**config.mk**
```make
export PLATFORM = asap7
export DESIGN_NAME = hada_signum_join
export DESIGN_NICKNAME = d
export VERILOG_FILES = /design/src/rtl/hada_pkg.sv /design/src/rtl/hada_skid_fifo.sv /design/src/rtl/hada_signum_join.sv
export SDC_FILE = /design/constraint.sdc
export NUM_CORES = 1
export LEC_CHECK = 0
export ABC_AREA = 0
export BUFFER_PORTS_ARGS = -buffer_cell BUFx2_ASAP7_75t_R
export CAP_MARGIN = 20
export CORE_MARGIN = 1.2
export CORE_UTILIZATION = 35
export CORNER = TC
export DETAILED_ROUTE_END_ITERATION = 10
export PLACE_DENSITY = 0.56
export SYNTH_ARGS = -nofsm -noshare
export SYNTH_HDL_FRONTEND = slang
export SYNTH_SLANG_ARGS = --single-unit
export TNS_END_PERCENT = 30
```
**constraint.sdc**
```tcl
# times in ps, capacitances in fF
create_clock -name clk -period 460 [get_ports clk]
set_input_delay 0 -clock clk [delete_from_list [all_inputs] [get_ports clk]]
set_output_delay 0 -clock clk [all_outputs]
set_load 5 [all_outputs]
```
**src/rtl/hada_pkg.sv**
```systemverilog
// rtl/hada_pkg.sv - hada package: abs/signum helpers and the signum-join classifier
//
// Purpose : shared types and functions for the hada streaming blocks.
//   abs*/signum*                  : per-width helpers (8/16/32/64).
//   signum_err_t                  : error code attached to every joined result.
//   signum_join_classify*         : rebuild x from (signum(x), abs(x)) and classify
//                                   the pair; returns {err, value}.
// Ports   : none (package).
package hada;

   typedef enum logic [1:0] {SJ_OK, SJ_BAD_SIGN, SJ_ZERO_MISMATCH, SJ_RANGE} signum_err_t;

   function automatic logic [7:0] abs8(input logic [7:0] x);
      return x[7] ? (~x + 8'd1) : x;
   endfunction

   function automatic logic [15:0] abs16(input logic [15:0] x);
      return x[15] ? (~x + 16'd1) : x;
   endfunction

   function automatic logic [31:0] abs32(input logic [31:0] x);
      return x[31] ? (~x + 32'd1) : x;
   endfunction

   function automatic logic [63:0] abs64(input logic [63:0] x);
      return x[63] ? (~x + 64'd1) : x;
   endfunction

   function automatic logic [7:0] signum8(input logic [7:0] x);
      return (x == '0) ? '0 : (x[7] ? '1 : 8'd1);
   endfunction

   function automatic logic [15:0] signum16(input logic [15:0] x);
      return (x == '0) ? '0 : (x[15] ? '1 : 16'd1);
   endfunction

   function automatic logic [31:0] signum32(input logic [31:0] x);
      return (x == '0) ? '0 : (x[31] ? '1 : 32'd1);
   endfunction

   function automatic logic [63:0] signum64(input logic [63:0] x);
      return (x == '0) ? '0 : (x[63] ? '1 : 64'd1);
   endfunction

   // Width-agnostic core: operands are zero-extended to 64 bits and only the
   // low w bits are meaningful. Returns {err[1:0], value[63:0]}.
   function automatic logic [65:0] signum_join_core(input logic [63:0] s,
                                                    input logic [63:0] m,
                                                    input int unsigned w);
      logic [63:0] mask;
      logic [63:0] sm;
      logic [63:0] mm;
      logic [63:0] neg;
      logic        is_min;
      mask   = (w >= 64) ? '1 : ((64'd1 << w) - 64'd1);
      sm     = s & mask;
      mm     = m & mask;
      neg    = (~mm + 64'd1) & mask;
      // (-1, 2^(w-1)) is the most negative value, mirroring abs(min) == min.
      is_min = (sm == mask) && (mm == (64'd1 << (w - 1)));
      if (!((sm == '0) || (sm == 64'd1) || (sm == mask)))
         return {SJ_BAD_SIGN, 64'd0};
      else if ((sm == '0) != (mm == '0))
         return {SJ_ZERO_MISMATCH, 64'd0};
      else if (mm[w-1] && !is_min)
         return {SJ_RANGE, (sm == mask) ? neg : mm};
      else if (sm == mask)
         return {SJ_OK, neg};
      else
         return {SJ_OK, mm};
   endfunction

   function automatic logic [9:0] signum_join_classify8(input logic [7:0] s, input logic [7:0] m);
      logic [65:0] r;
      r = signum_join_core({56'd0, s}, {56'd0, m}, 8);
      return {r[65:64], r[7:0]};
   endfunction

   function automatic logic [17:0] signum_join_classify16(input logic [15:0] s, input logic [15:0] m);
      logic [65:0] r;
      r = signum_join_core({48'd0, s}, {48'd0, m}, 16);
      return {r[65:64], r[15:0]};
   endfunction

   function automatic logic [33:0] signum_join_classify32(input logic [31:0] s, input logic [31:0] m);
      logic [65:0] r;
      r = signum_join_core({32'd0, s}, {32'd0, m}, 32);
      return {r[65:64], r[31:0]};
   endfunction

   function automatic logic [65:0] signum_join_classify64(input logic [63:0] s, input logic [63:0] m);
      return signum_join_core(s, m, 64);
   endfunction

endpackage

```
**src/rtl/hada_skid_fifo.sv**
```systemverilog
// rtl/hada_skid_fifo.sv - generic 2-entry FIFO with occupancy output
//
// Purpose : two-deep register queue. in_ready and out_valid depend only on
//           registered occupancy, so there is no ready path from out to in.
// Ports   : clk, rst_n (async active-low)
//           in_valid/in_ready/in_data   : write side
//           out_valid/out_ready/out_data: read side, data from head register
//           count                       : occupancy 0..2
module hada_skid_fifo #(
   parameter int DW = 34
) (
   input  logic          clk,
   input  logic          rst_n,
   input  logic          in_valid,
   output logic          in_ready,
   input  logic [DW-1:0] in_data,
   output logic          out_valid,
   input  logic          out_ready,
   output logic [DW-1:0] out_data,
   output logic [1:0]    count
);

   logic [DW-1:0] mem0;
   logic [DW-1:0] mem1;
   logic          wr_ptr;
   logic          rd_ptr;
   logic          push;
   logic          pop;

   assign in_ready  = (count != 2'd2);
   assign out_valid = (count != 2'd0);
   assign out_data  = rd_ptr ? mem1 : mem0;
   assign push      = in_valid && in_ready;
   assign pop       = out_valid && out_ready;

   always_ff @(posedge clk or negedge rst_n) begin
      if (!rst_n) begin
         mem0   <= '0;
         mem1   <= '0;
         wr_ptr <= 1'b0;
         rd_ptr <= 1'b0;
         count  <= 2'd0;
      end else begin
         if (push) begin
            if (wr_ptr) mem1 <= in_data;
            else        mem0 <= in_data;
            wr_ptr <= ~wr_ptr;
         end
         if (pop)
            rd_ptr <= ~rd_ptr;
         case ({push, pop})
            2'b10:   count <= count + 2'd1;
            2'b01:   count <= count - 2'd1;
            default: count <= count;
         endcase
      end
   end

endmodule

```
**src/rtl/hada_signum_join.sv**
```systemverilog
// rtl/hada_signum_join.sv - streaming (signum, magnitude) to two's-complement join
//
// Purpose : classifies each input pair, queues {value, err} in a 2-entry FIFO
//           and counts erroneous pairs with a saturating counter.
// Ports   : clk, rst_n (async active-low)
//           in_valid/in_ready, in_sign[W], in_mag[W] : input pair stream
//           out_valid/out_ready, out_value[W], out_err[2] : result stream
//           err_count[CNT_W] : accepted pairs with non-zero error, saturating
module hada_signum_join
   import hada::*;
#(
   parameter int W     = 32,
   parameter int CNT_W = 16
) (
   input  logic             clk,
   input  logic             rst_n,
   input  logic             in_valid,
   output logic             in_ready,
   input  logic [W-1:0]     in_sign,
   input  logic [W-1:0]     in_mag,
   output logic             out_valid,
   input  logic             out_ready,
   output logic [W-1:0]     out_value,
   output logic [1:0]       out_err,
   output logic [CNT_W-1:0] err_count
);

   logic [W+1:0] cls;
   logic [W+1:0] head;
   logic [1:0]   count;
   signum_err_t  cls_err;

   generate
      if (W == 8) begin : g_w8
         assign cls = signum_join_classify8(in_sign, in_mag);
      end else if (W == 16) begin : g_w16
         assign cls = signum_join_classify16(in_sign, in_mag);
      end else if (W == 32) begin : g_w32
         assign cls = signum_join_classify32(in_sign, in_mag);
      end else begin : g_w64
         assign cls = signum_join_classify64(in_sign, in_mag);
      end
   endgenerate

   assign cls_err = signum_err_t'(cls[W+1:W]);

   hada_skid_fifo #(.DW(W + 2)) u_fifo (
      .clk       (clk),
      .rst_n     (rst_n),
      .in_valid  (in_valid),
      .in_ready  (in_ready),
      .in_data   (cls),
      .out_valid (out_valid),
      .out_ready (out_ready),
      .out_data  (head),
      .count     (count)
   );

   assign out_value = head[W-1:0];
   assign out_err   = head[W+1:W];

   always_ff @(posedge clk or negedge rst_n) begin
      if (!rst_n)
         err_count <= '0;
      else if (in_valid && in_ready && (cls_err != SJ_OK) && (err_count != '1))
         err_count <= err_count + CNT_W'(1);
   end

endmodule

```
==> results of run 1 <==
Yosys cell counts:
library cell  number  share of area (%)
DFFASRHQNx1       88                 40
NOR2x1            69                7.2
AO21x1            62                6.5
INVx1             60                3.1
OA21x2            53                6.5
AND2x2            48                5.0
NAND2x1           45                4.7
XNOR2x2           36                6.9
BUFx2             27                2.4
OR3x1             25                2.6
OR4x1             21                2.6
AND4x1            17                2.1
OR2x2             11                1.2
XNOR2x1           11                2.3
OAI21x1           10                1.4
AND3x2             6               0.73
AND3x1             3               0.31
BUFx4f             3               0.42
OA31x2             3               0.78
AND5x1             2               0.28
AOI21x1            2               0.28
AOI221x1           2               0.49
BUFx6f             2               0.35
OA211x2            2               0.28
OR3x2              2               0.24
OR4x2              2               0.28
OR5x1              2               0.28
AO32x1             1               0.14
BUFx3              1               0.10
NAND2x2            1               0.17
NAND3x1            1               0.19
NOR3x1             1               0.19
OR5x2              1               0.16
TIEHIx1            1              0.052
kinds of logic after synthesis:
kind of cell           after synthesis  share of synthesized area [%]
AND/OR/NAND/NOR                    257                           28.2
AO/OA/AOI/OAI                      135                           16.3
buffers and inverters               93                           6.36
flip-flops                          88                           39.9
XOR/XNOR                            47                           9.20
other                                1                         0.0523
final timing paths:
kind                                              from                          end  slack, ps  depth (start not counted)
min in group asynchronous                        rst_n  u_fifo.mem1[24]$_DFFE_PN0P_          5                          5
hold reg to reg            u_fifo.mem1[27]$_DFFE_PN0P_  u_fifo.mem1[27]$_DFFE_PN0P_         55                          1
setup reg to reg              err_count[1]$_DFFE_PN0P_    err_count[12]$_DFFE_PN0P_         52                          7
max in group asynchronous                        rst_n  u_fifo.mem1[33]$_DFFE_PN0P_        356                          5
hold / removal                              in_mag[30]  u_fifo.mem1[30]$_DFFE_PN0P_          3                          5
setup / recovery              err_count[1]$_DFFE_PN0P_    err_count[12]$_DFFE_PN0P_         52                          7
area by class of cell:
cell class	instances	area [sq um]
Clock buffer	15	1.72
Clock inverter	1	0.0875
Tie cell	88	3.85
Sequential cell	88	33.4
Inverter	60	2.62
Tap cell	112	3.27
Multi-Input combinational cell	439	44.9
Fill cell	1236	129
Timing Repair Buffer	184	13.6
registers in the layout, indices dropped and copies added (netlist names):
name / count
u_fifo.count: 2
u_fifo.mem1: 34
u_fifo.rd_ptr: 1
u_fifo.mem0: 34
u_fifo.wr_ptr: 1
err_count: 16
worst min-delay path, delay by kind of cell:
| family | cells | cell delay [ps] |
|---|---|---|
| compound gates | 1 | 20 |
| xor+xnor | 1 | 22 |
| buf+inv | 2 | 32 |
| simple gates | 1 | 10 |
power groups by stage:
stage / registers, uW / logic [uW] / clock network [uW]
after floorplan: 222 / 377 / 0
after global placement: 226 / 497 / 0
after detailed placement: 227 / 501 / 0
after CTS: 222 / 511 / 146
after global routing: 224 / 528 / 153
final: 221 / 505 / 143
what timing repair did:
item	4_1_cts	5_1_grt
endpoints found under the setup margin	0	0
hold buffers	56	2
hold endpoints to repair	126	2
layer usage:
layer	track usage [%]	share of wire (%)	routed length, um	vias to the layer above
M1	-	-	-	2446
M2	15.7	38	718	3548
M3	15.1	50	950	334
M4	2.17	8.6	163	72
M5	2.26	3.8	72	0
M6	0	0	0	0
M7	0	0	0	-
stage by stage:
stage               setup WS [ps]  cell area [sq um]  total power (uW)  std cells
floorplan                    87.9               87.5               599        708
detailed placement           53.1               97.4               727        913
finish                       52.2                103               870        987
CTS                          52.6                103               879        985
global route                 38.9                103               905        987
global placement             56.6               97.4               723        913
==> results.cfg, run 1 <==
[layout]
mostFrequentLayoutCells = BUFx2 (179), DFFASRHQNx1 (88), TIEHIx1 (88), NOR2x1 (69), AO21x1 (62)
layout-area-overhead-vs-synth_pct = 23.6
final_layout_net_count = 938
layout.core_utilization_pct = 44.4
num_antenna_cells = 0
drive_above_1_share_pct = 41.7
final_common_cell = BUFx2

[sta]
slew-limit-headroom_pct = 18.0
setup_viol_count_final = 0
fin_crit_sh_pct = 88.7
maxClockFrequency_ghz = 2.45
fin_tns_setup_ps = 0
hold_viol_final = 0
drv_slew = 0
rsz_0062_raised_after_global_routing = no
clock_skew_ps = 4.74
finalHoldWorstSlack_ps = 2.79
tightest_slew_ps = 262
finalCriticalPeriod_ps = 408

[route]
wl_per_cell_um = 1.93
detail_route.wirelength_um = 1900
drcViolationCount = 0
drt_pass1_iterations = 4
vias = 6400
drt.antenna.violating_nets = 0
routed_via_density = 6.48
drtIter0Drc = 116

[cts]
max-clock-path-buffers = 2
cts.repair_timing.setup_buffer_count = 0
worst_setup_hold_path_clk_slew_ps = 26
clk-insertion-delay-late_ps = 66
cts-buffers-inserted = 9
cts_repair_resize_count = 0
tritoncts = built
clockRootBuffer = BUFx4
clock_sinks = 88
number_of_h_tree_branching_levels = 3

[die]
core_region_area_sq_um = 233
floorplan.initialDensity_pct = 35.9
chipHeight_um = 17.9
io_pins = 120
die_width_um = 17.9
std_cell_rows = 56
floorplan.die_area_sq_um = 319

[power_and_ir_drop]
p_switching_uw = 417
power.static_leakage_uw = 0.0764
share_comb_of_total_power_pct = 58.1
powerDensity_nw_per_um2 = 8410
power_frac_clock_pct = 16.5
pwr-share-seq_pct = 25.5
internal-power_uw = 453
worst_ir_drop_vdd_mv = 2.92
netSwitchingFraction_pct = 47.9

[global_routing]
grt_start_max_net_pins = 57
vias_in_the_first_global_route = 6277
grt_use_total_pct = 7.23
overflow = 0
grt_first_pass_wirelength_um = 3020

[run]
maxCapViolations = 0

[synth]
ys_warn_count = 1
post_synthesis_area_per_instance_sq_um = 0.135
synthesized_flop_and_latch_total = 88
synth-seq-area-share_pct = 39.9
post_synth_instance_area_sq_um = 83.6
synth.lib_cells_used.distinct = 34
synthesized_instance_count = 621

[worst_setup_path]
worst-setup-path-type = flip-flop to flip-flop
critical_path.max_fanout = 14
end_kind = flip-flop
setup.worst_path.start_class = flip-flop
critical_path_cell_with_the_highest_stage_delay = DFFASRHQNx1
crit_chain = OR4x1 -> OR4x1 -> OR3x1 -> OR3x1 -> OR3x1 -> AND4x1 -> XNOR2x2
critical_path_buf_inv_count = 0
critical-path-max-stage-delay_ps = 80
crit_path_frequent_cell = OR3x1
cp_top_family = simple AND/OR/NAND/NOR gates
required_ps = 508
critPathArrivalTime_ps = 456

[place]
gp_congestion = 0.542
detailedPlacementHpwl_um = 1360
portBuffers = 119

[worst_hold_path]
hold_path.class = primary input to flip-flop

[status]
run_status = complete, no violations
Note: power is estimated with default switching activity, not from simulation.
==> inputs of run 2 (changes only) <==
--- a/config.mk
+++ b/config.mk
@@ -11,6 +11,6 @@
 export CORE_MARGIN = 1.2
-export CORE_UTILIZATION = 35
+export CORE_UTILIZATION = 50
 export CORNER = TC
 export DETAILED_ROUTE_END_ITERATION = 10
-export PLACE_DENSITY = 0.56
+export PLACE_DENSITY = 0.74
 export SYNTH_ARGS = -nofsm -noshare
==> constraint.sdc (replaced) <==
# times in ps, capacitances in fF
create_clock -name clk -period 400 [get_ports clk]
set_input_delay 80 -clock clk [delete_from_list [all_inputs] [get_ports clk]]
set_output_delay 80 -clock clk [all_outputs]
set_load 5 [all_outputs]
==> run 2 against run 1 <==
Net effect:
- die area is 26% lower
- critical path type unchanged
- sequential power increased by 13%
- first-iteration DRC count is 23% lower
- largest power group unchanged
- total power grew 13%
- global-route usage is 1.9 points higher
- combinational power rose by 14%
- worst setup slack worse by 33 ps
- non-clock buffer count shrank 37
==> results.cfg, run 2 (synthesized netlist as in run 1, its figures left out) <==
[sta]
drv_slew = 0
tightest_slew_ps = 176
setup_viol_count_final = 0
fin_tns_setup_ps = 0
clock_skew_ps = 3.92
slew-limit-headroom_pct = 44.9
rsz_0062_raised_after_global_routing = no
maxClockFrequency_ghz = 2.62
fin_crit_sh_pct = 95.3
hold_viol_final = 0
finalCriticalPeriod_ps = 381

[layout]
drive_above_1_share_pct = 39.2
layout-area-overhead-vs-synth_pct = 20.2
final_layout_net_count = 901
filler_cell_count = 866
reg.largest.list = u_fifo.mem0 (34), u_fifo.mem1 (34), err_count (16)
multi_input_comb_area_sq_um = 44.9
seq_area_sq_um = 33.4
stdcell_count = 931
final_common_cell = BUFx2
num_antenna_cells = 0
mostFrequentLayoutCells = BUFx2 (120), DFFASRHQNx1 (88), TIEHIx1 (88), NOR2x1 (69), AO21x1 (62)

[place]
gp_congestion = 0.562
portBuffers = 119
place_inst = 916
detailedPlacementHpwl_um = 1290

[cts]
clockRootBuffer = BUFx4
holdBufCountCts = 0
cts_repair_resize_count = 0
number_of_h_tree_branching_levels = 3
clk-insertion-delay-late_ps = 65
max-clock-path-buffers = 2
worst_setup_hold_path_clk_slew_ps = 26
clock_sinks = 88
cts.repair_timing.setup_buffer_count = 0
tritoncts = built
cts-buffers-inserted = 9

[power_and_ir_drop]
powerDensity_nw_per_um2 = 9760
worst_ir_drop_vdd_mv = 3.66
power.static_leakage_uw = 0.0758

[die]
core_region_area_sq_um = 163
std_cell_rows = 47
floorplan.die_area_sq_um = 235
io_pins = 120
floorplan.initialDensity_pct = 51.3
chipHeight_um = 15.3
die_width_um = 15.3

[worst_setup_path]
required_ps = 448
cp_top_family = simple AND/OR/NAND/NOR gates
critical_path_buf_inv_count = 0
crit_chain = OR4x1 -> OR4x1 -> OR3x1 -> OR3x1 -> OR3x2 -> AND4x1 -> XNOR2x2
critPathArrivalTime_ps = 429
critical_path_cell_with_the_highest_stage_delay = DFFASRHQNx1
setup.worst_path.start_class = flip-flop
critical-path-max-stage-delay_ps = 72
worst-setup-path-type = flip-flop to flip-flop
critical_path.max_fanout = 14
end_kind = flip-flop

[route]
vias = 6116
dr_wl_m3_um = 847
route.m4.wl_um = 203
drt_pass1_iterations = 4
m2Wirelength_um = 604
drtIter0Drc = 89
drcViolationCount = 0
routed.top_layer = M5
routed_via_density = 6.57
detail_route.wirelength_um = 1730
drt.antenna.violating_nets = 0
wl_per_cell_um = 1.86

[global_routing]
vias_in_the_first_global_route = 5903
overflow = 0
grt_first_pass_wirelength_um = 2770
grt_start_max_net_pins = 64
grt_use_total_pct = 9.14

[run]
maxCapViolations = 0

[status]
run_status = complete, no violations

[worst_hold_path]
hold_path.class = primary input to async pin
[run 2: cell types whose count changed in the layout (fill, tap and decap cells not counted)]
| cell | previous run | this run |
|---|---|---|
| BUFx2 | 179 | 120 |
| BUFx3 | 7 | 24 |
| BUFx6f | 1 | 5 |
| INVx3 | 0 | 2 |
| BUFx8 | 1 | 0 |
| INVx4 | 1 | 0 |
| OR3x1 | 25 | 24 |
| OR3x2 | 2 | 3 |
[run 2: path summary, 6_finish.rpt]
path                       slack, ps                           to  cells after the start                         from
max reg2reg                       19    err_count[12]$_DFFE_PN0P_                      7     err_count[0]$_DFFE_PN0P_
max in group asynchronous        262  u_fifo.mem1[16]$_DFFE_PN0P_                      2                        rst_n
min in group clk                  46  u_fifo.count[1]$_DFFE_PN0P_                      3                    out_ready
min                               31  u_fifo.mem1[17]$_DFFE_PN0P_                      1                        rst_n
min reg2reg                       55  u_fifo.mem1[31]$_DFFE_PN0P_                      1  u_fifo.mem1[31]$_DFFE_PN0P_
max                               19    err_count[12]$_DFFE_PN0P_                      7     err_count[0]$_DFFE_PN0P_
[run 2: stage by stage]
step	util (%)	total power (uW)	cell area [sq um]	hold slack (ps)	setup slack [ps]
2_1_floorplan	-	688	87.5	54.8	17.1
3_3_place_gp	60.7	832	98.9	56.4	-10.6
3_5_place_dp	60.7	838	98.9	57.0	-17.2
4_1_cts	61.6	989	101	34.6	2.50
5_1_grt	61.7	1020	101	32.7	9.92
6_report	61.7	981	101	30.6	18.8
[run 2: power breakdown]
group | switching (uW) | internal (uW) | total, uW | leakage [uW]
Clock | 86.2 | 68.4 | 155 | 0.00198
Combinational | 351 | 226 | 576 | 0.0606
Sequential | 34.2 | 216 | 250 | 0.0133
[run 2: layer usage]
metal / track usage, % / up-vias
M1: - / 2367
M2: 20.0 / 3313
M3: 18.4 / 364
M4: 3.12 / 72
M5: 3.16 / 0
M6: 0 / 0
M7: 0 / -
[run 2: area by class of cell]
cell class / instances / area share (%)
flip-flops and latches: 88 / 33.2
well taps: 94 / 2.73
tie cells: 88 / 3.83
multi-input cells: 439 / 44.7
clock inverters: 2 / 0.145
repair buffers: 147 / 11.4
inverters: 60 / 2.61
clock buffers: 13 / 1.46
==> inputs of run 3 (changes only) <==
ABC_AREA = 1   (was 0)
PLACE_DENSITY = 0.73   (was 0.74)
==> run 3 against run 2 <==
Net effect:
- sequential cell count stayed put
- maximum frequency is 2.1% lower
- clock skew is 0.46 ps higher
- worst hold slack worse by 8.9 ps
- global-route usage is 0.084 points lower
- worst setup slack worse by 8.0 ps
- critical path depth is 3 lower
- clock power is 11% higher
- first-iteration DRC count is 62% higher
- count of clock-buffer cells in the layout is 1 lower
- critical endpoint is now out_value[13]
==> results.cfg, run 3 <==
[synth]
post_synth_instance_area_sq_um = 98.7
synth.largest_area_cell = DFFASRHQNx1
asyncSetResetFlopFracSynth_pct = 100
synth.lib_cells_used.distinct = 27
synthTopCellsByCount = NOR2x1 (143), NAND2x1 (103), INVx1 (98)
ys_warn_count = 1
synth.area.top_cells = DFFASRHQNx1 (34%), NOR2x1 (13%), NAND2x1 (9.1%)
synthFlopType = DFFASRHQNx1
post-synth-top-count-cell = NOR2x1
synth-seq-area-share_pct = 33.8
synthesized_instance_count = 789
synthesized_flop_and_latch_total = 88
post_synthesis_area_per_instance_sq_um = 0.125
synth_largest_type_area_fraction_pct = 33.8

[layout]
multi_input_comb_area_sq_um = 58.4
reg.largest.list = u_fifo.mem0 (34), u_fifo.mem1 (34), err_count (16)
filler_cell_count = 1117
num_antenna_cells = 0
layout.core_utilization_pct = 60.4
layout-area-overhead-vs-synth_pct = 17.8
final_common_cell = NOR2x1
drive_above_1_share_pct = 24.3
mostFrequentLayoutCells = NOR2x1 (143), BUFx2 (118), NAND2x1 (103), INVx1 (98)
seq_area_sq_um = 33.4
stdcell_count = 1107
final_layout_net_count = 1068

[power_and_ir_drop]
power_frac_clock_pct = 12.0
pwr-share-seq_pct = 30.9
share_comb_of_total_power_pct = 57.1
p_switching_uw = 650
worst_ir_drop_vdd_mv = 5.49
internal-power_uw = 783
powerDensity_nw_per_um2 = 12300
netSwitchingFraction_pct = 45.4
power.static_leakage_uw = 0.0788

[run]
maxCapViolations = 0

[route]
drt_pass1_iterations = 4
m2Wirelength_um = 751
drtIter0Drc = 144
drcViolationCount = 0
vias = 7123
wl_per_cell_um = 1.77
routed_via_density = 6.43
detail_route.wirelength_um = 1960
drt.antenna.violating_nets = 0
dr_wl_m3_um = 902
route.m4.wl_um = 237

[global_routing]
grt_use_total_pct = 9.06
vias_in_the_first_global_route = 6715
grt_first_pass_wirelength_um = 3160
overflow = 0
grt_start_max_net_pins = 70

[die]
die_width_um = 16.5
floorplan.initialDensity_pct = 51.3
floorplan.die_area_sq_um = 271
io_pins = 120
core_region_area_sq_um = 193
std_cell_rows = 51
chipHeight_um = 16.5

[cts]
clock_sinks = 88
holdBufCountCts = 0
clockRootBuffer = BUFx4
worst_setup_hold_path_clk_slew_ps = 28
tritoncts = built
cts.repair_timing.setup_buffer_count = 0
cts-buffers-inserted = 9
max-clock-path-buffers = 2
cts_repair_resize_count = 0
number_of_h_tree_branching_levels = 3
clk-insertion-delay-late_ps = 67

[sta]
finalCriticalPeriod_ps = 389
rsz_0062_raised_after_global_routing = no
slew-limit-headroom_pct = 46.4
clock_skew_ps = 4.38
setup_viol_count_final = 0
drv_slew = 0
maxClockFrequency_ghz = 2.57
fin_tns_setup_ps = 0
fin_crit_sh_pct = 97.3
tightest_slew_ps = 172
hold_viol_final = 0

[worst_setup_path]
worst-setup-path-type = flip-flop to output pin
required_ps = 320
ff2ff_path_depth = 10
critical_path.max_fanout = 69
setup.worst_path.start_class = flip-flop
critPathArrivalTime_ps = 309
end_kind = output pin

[place]
place_inst = 1091
detailedPlacementHpwl_um = 1550
gp_congestion = 0.577
portBuffers = 119

[status]
run_status = complete, no violations

[worst_hold_path]
hold_path.class = primary input to async pin
==> run 3: cell type report <==
class	instances	area share [%]
Clock buffer	12	1.29
Tie cell	88	3.31
Multi-Input combinational cell	569	50.2
Inverter	99	3.74
Sequential cell	88	28.7
Tap cell	102	2.56
Clock inverter	4	0.514
Timing Repair Buffer	145	9.68
==> run 3: stage by stage <==
stage | hold slack (ps) | cell area, sq um | power (uW) | setup slack (ps)
finish | 21.8 | 116 | 1430 | 10.7
detailed placement | 66.4 | 114 | 1280 | 8.52
CTS | 26.4 | 116 | 1440 | 30.4
floorplan | 58.8 | 103 | 1110 | 36.2
global placement | 66.2 | 114 | 1270 | 14.8
global route | 22.9 | 116 | 1490 | 2.72
==> run 3: metal layers <==
metal | part of all wire, % | GRT usage [%]
M2 | 38 | 21.0
M3 | 46 | 17.5
M4 | 12 | 3.55
M5 | 3.4 | 2.41
M6 | 0 | 0
M7 | 0 | 0
==> run 3: power by group through the flow <==
stage               logic (uW)  registers [uW]  clock network [uW]
global placement           818             451                   0
detailed placement         823             452                   0
finish                     818             443                 172
global route               860             450                 184
CTS                        825             444                 175
floorplan                  669             446                   0
==> run 3: final timing paths <==
check	slack, ps	start	to
worst max-delay path	11	u_fifo.rd_ptr$_DFFE_PN0P_	out_value[13]
worst min-delay path	22	rst_n	u_fifo.mem0[5]$_DFFE_PN0P_
worst max register to register	29	err_count[0]$_DFFE_PN0P_	err_count[6]$_DFFE_PN0P_
worst min register to register	65	err_count[15]$_DFFE_PN0P_	err_count[15]$_DFFE_PN0P_
max in group asynchronous	276	rst_n	err_count[11]$_DFFE_PN0P_
min in group clk	49	in_mag[0]	u_fifo.mem1[0]$_DFFE_PN0P_
==> run 3: cells by family (layout without fill, tap and decap cells) <==
logic type	Yosys count	after routing	synth area share (%)
flip-flops	88	88	33.8
AO/OA/AOI/OAI	174	174	18.7
buffers and inverters	131	260	7.02
XOR/XNOR	28	28	4.55
other	1	88	0.0443
AND/OR/NAND/NOR	367	367	35.9
==> run 3: worst max-delay path, stage by stage (launching register included) <==
cell and delay, ps:
DFFASRHQNx1 62, BUFx6f 42, NOR2x1 34, AO21x1 29, BUFx2 29
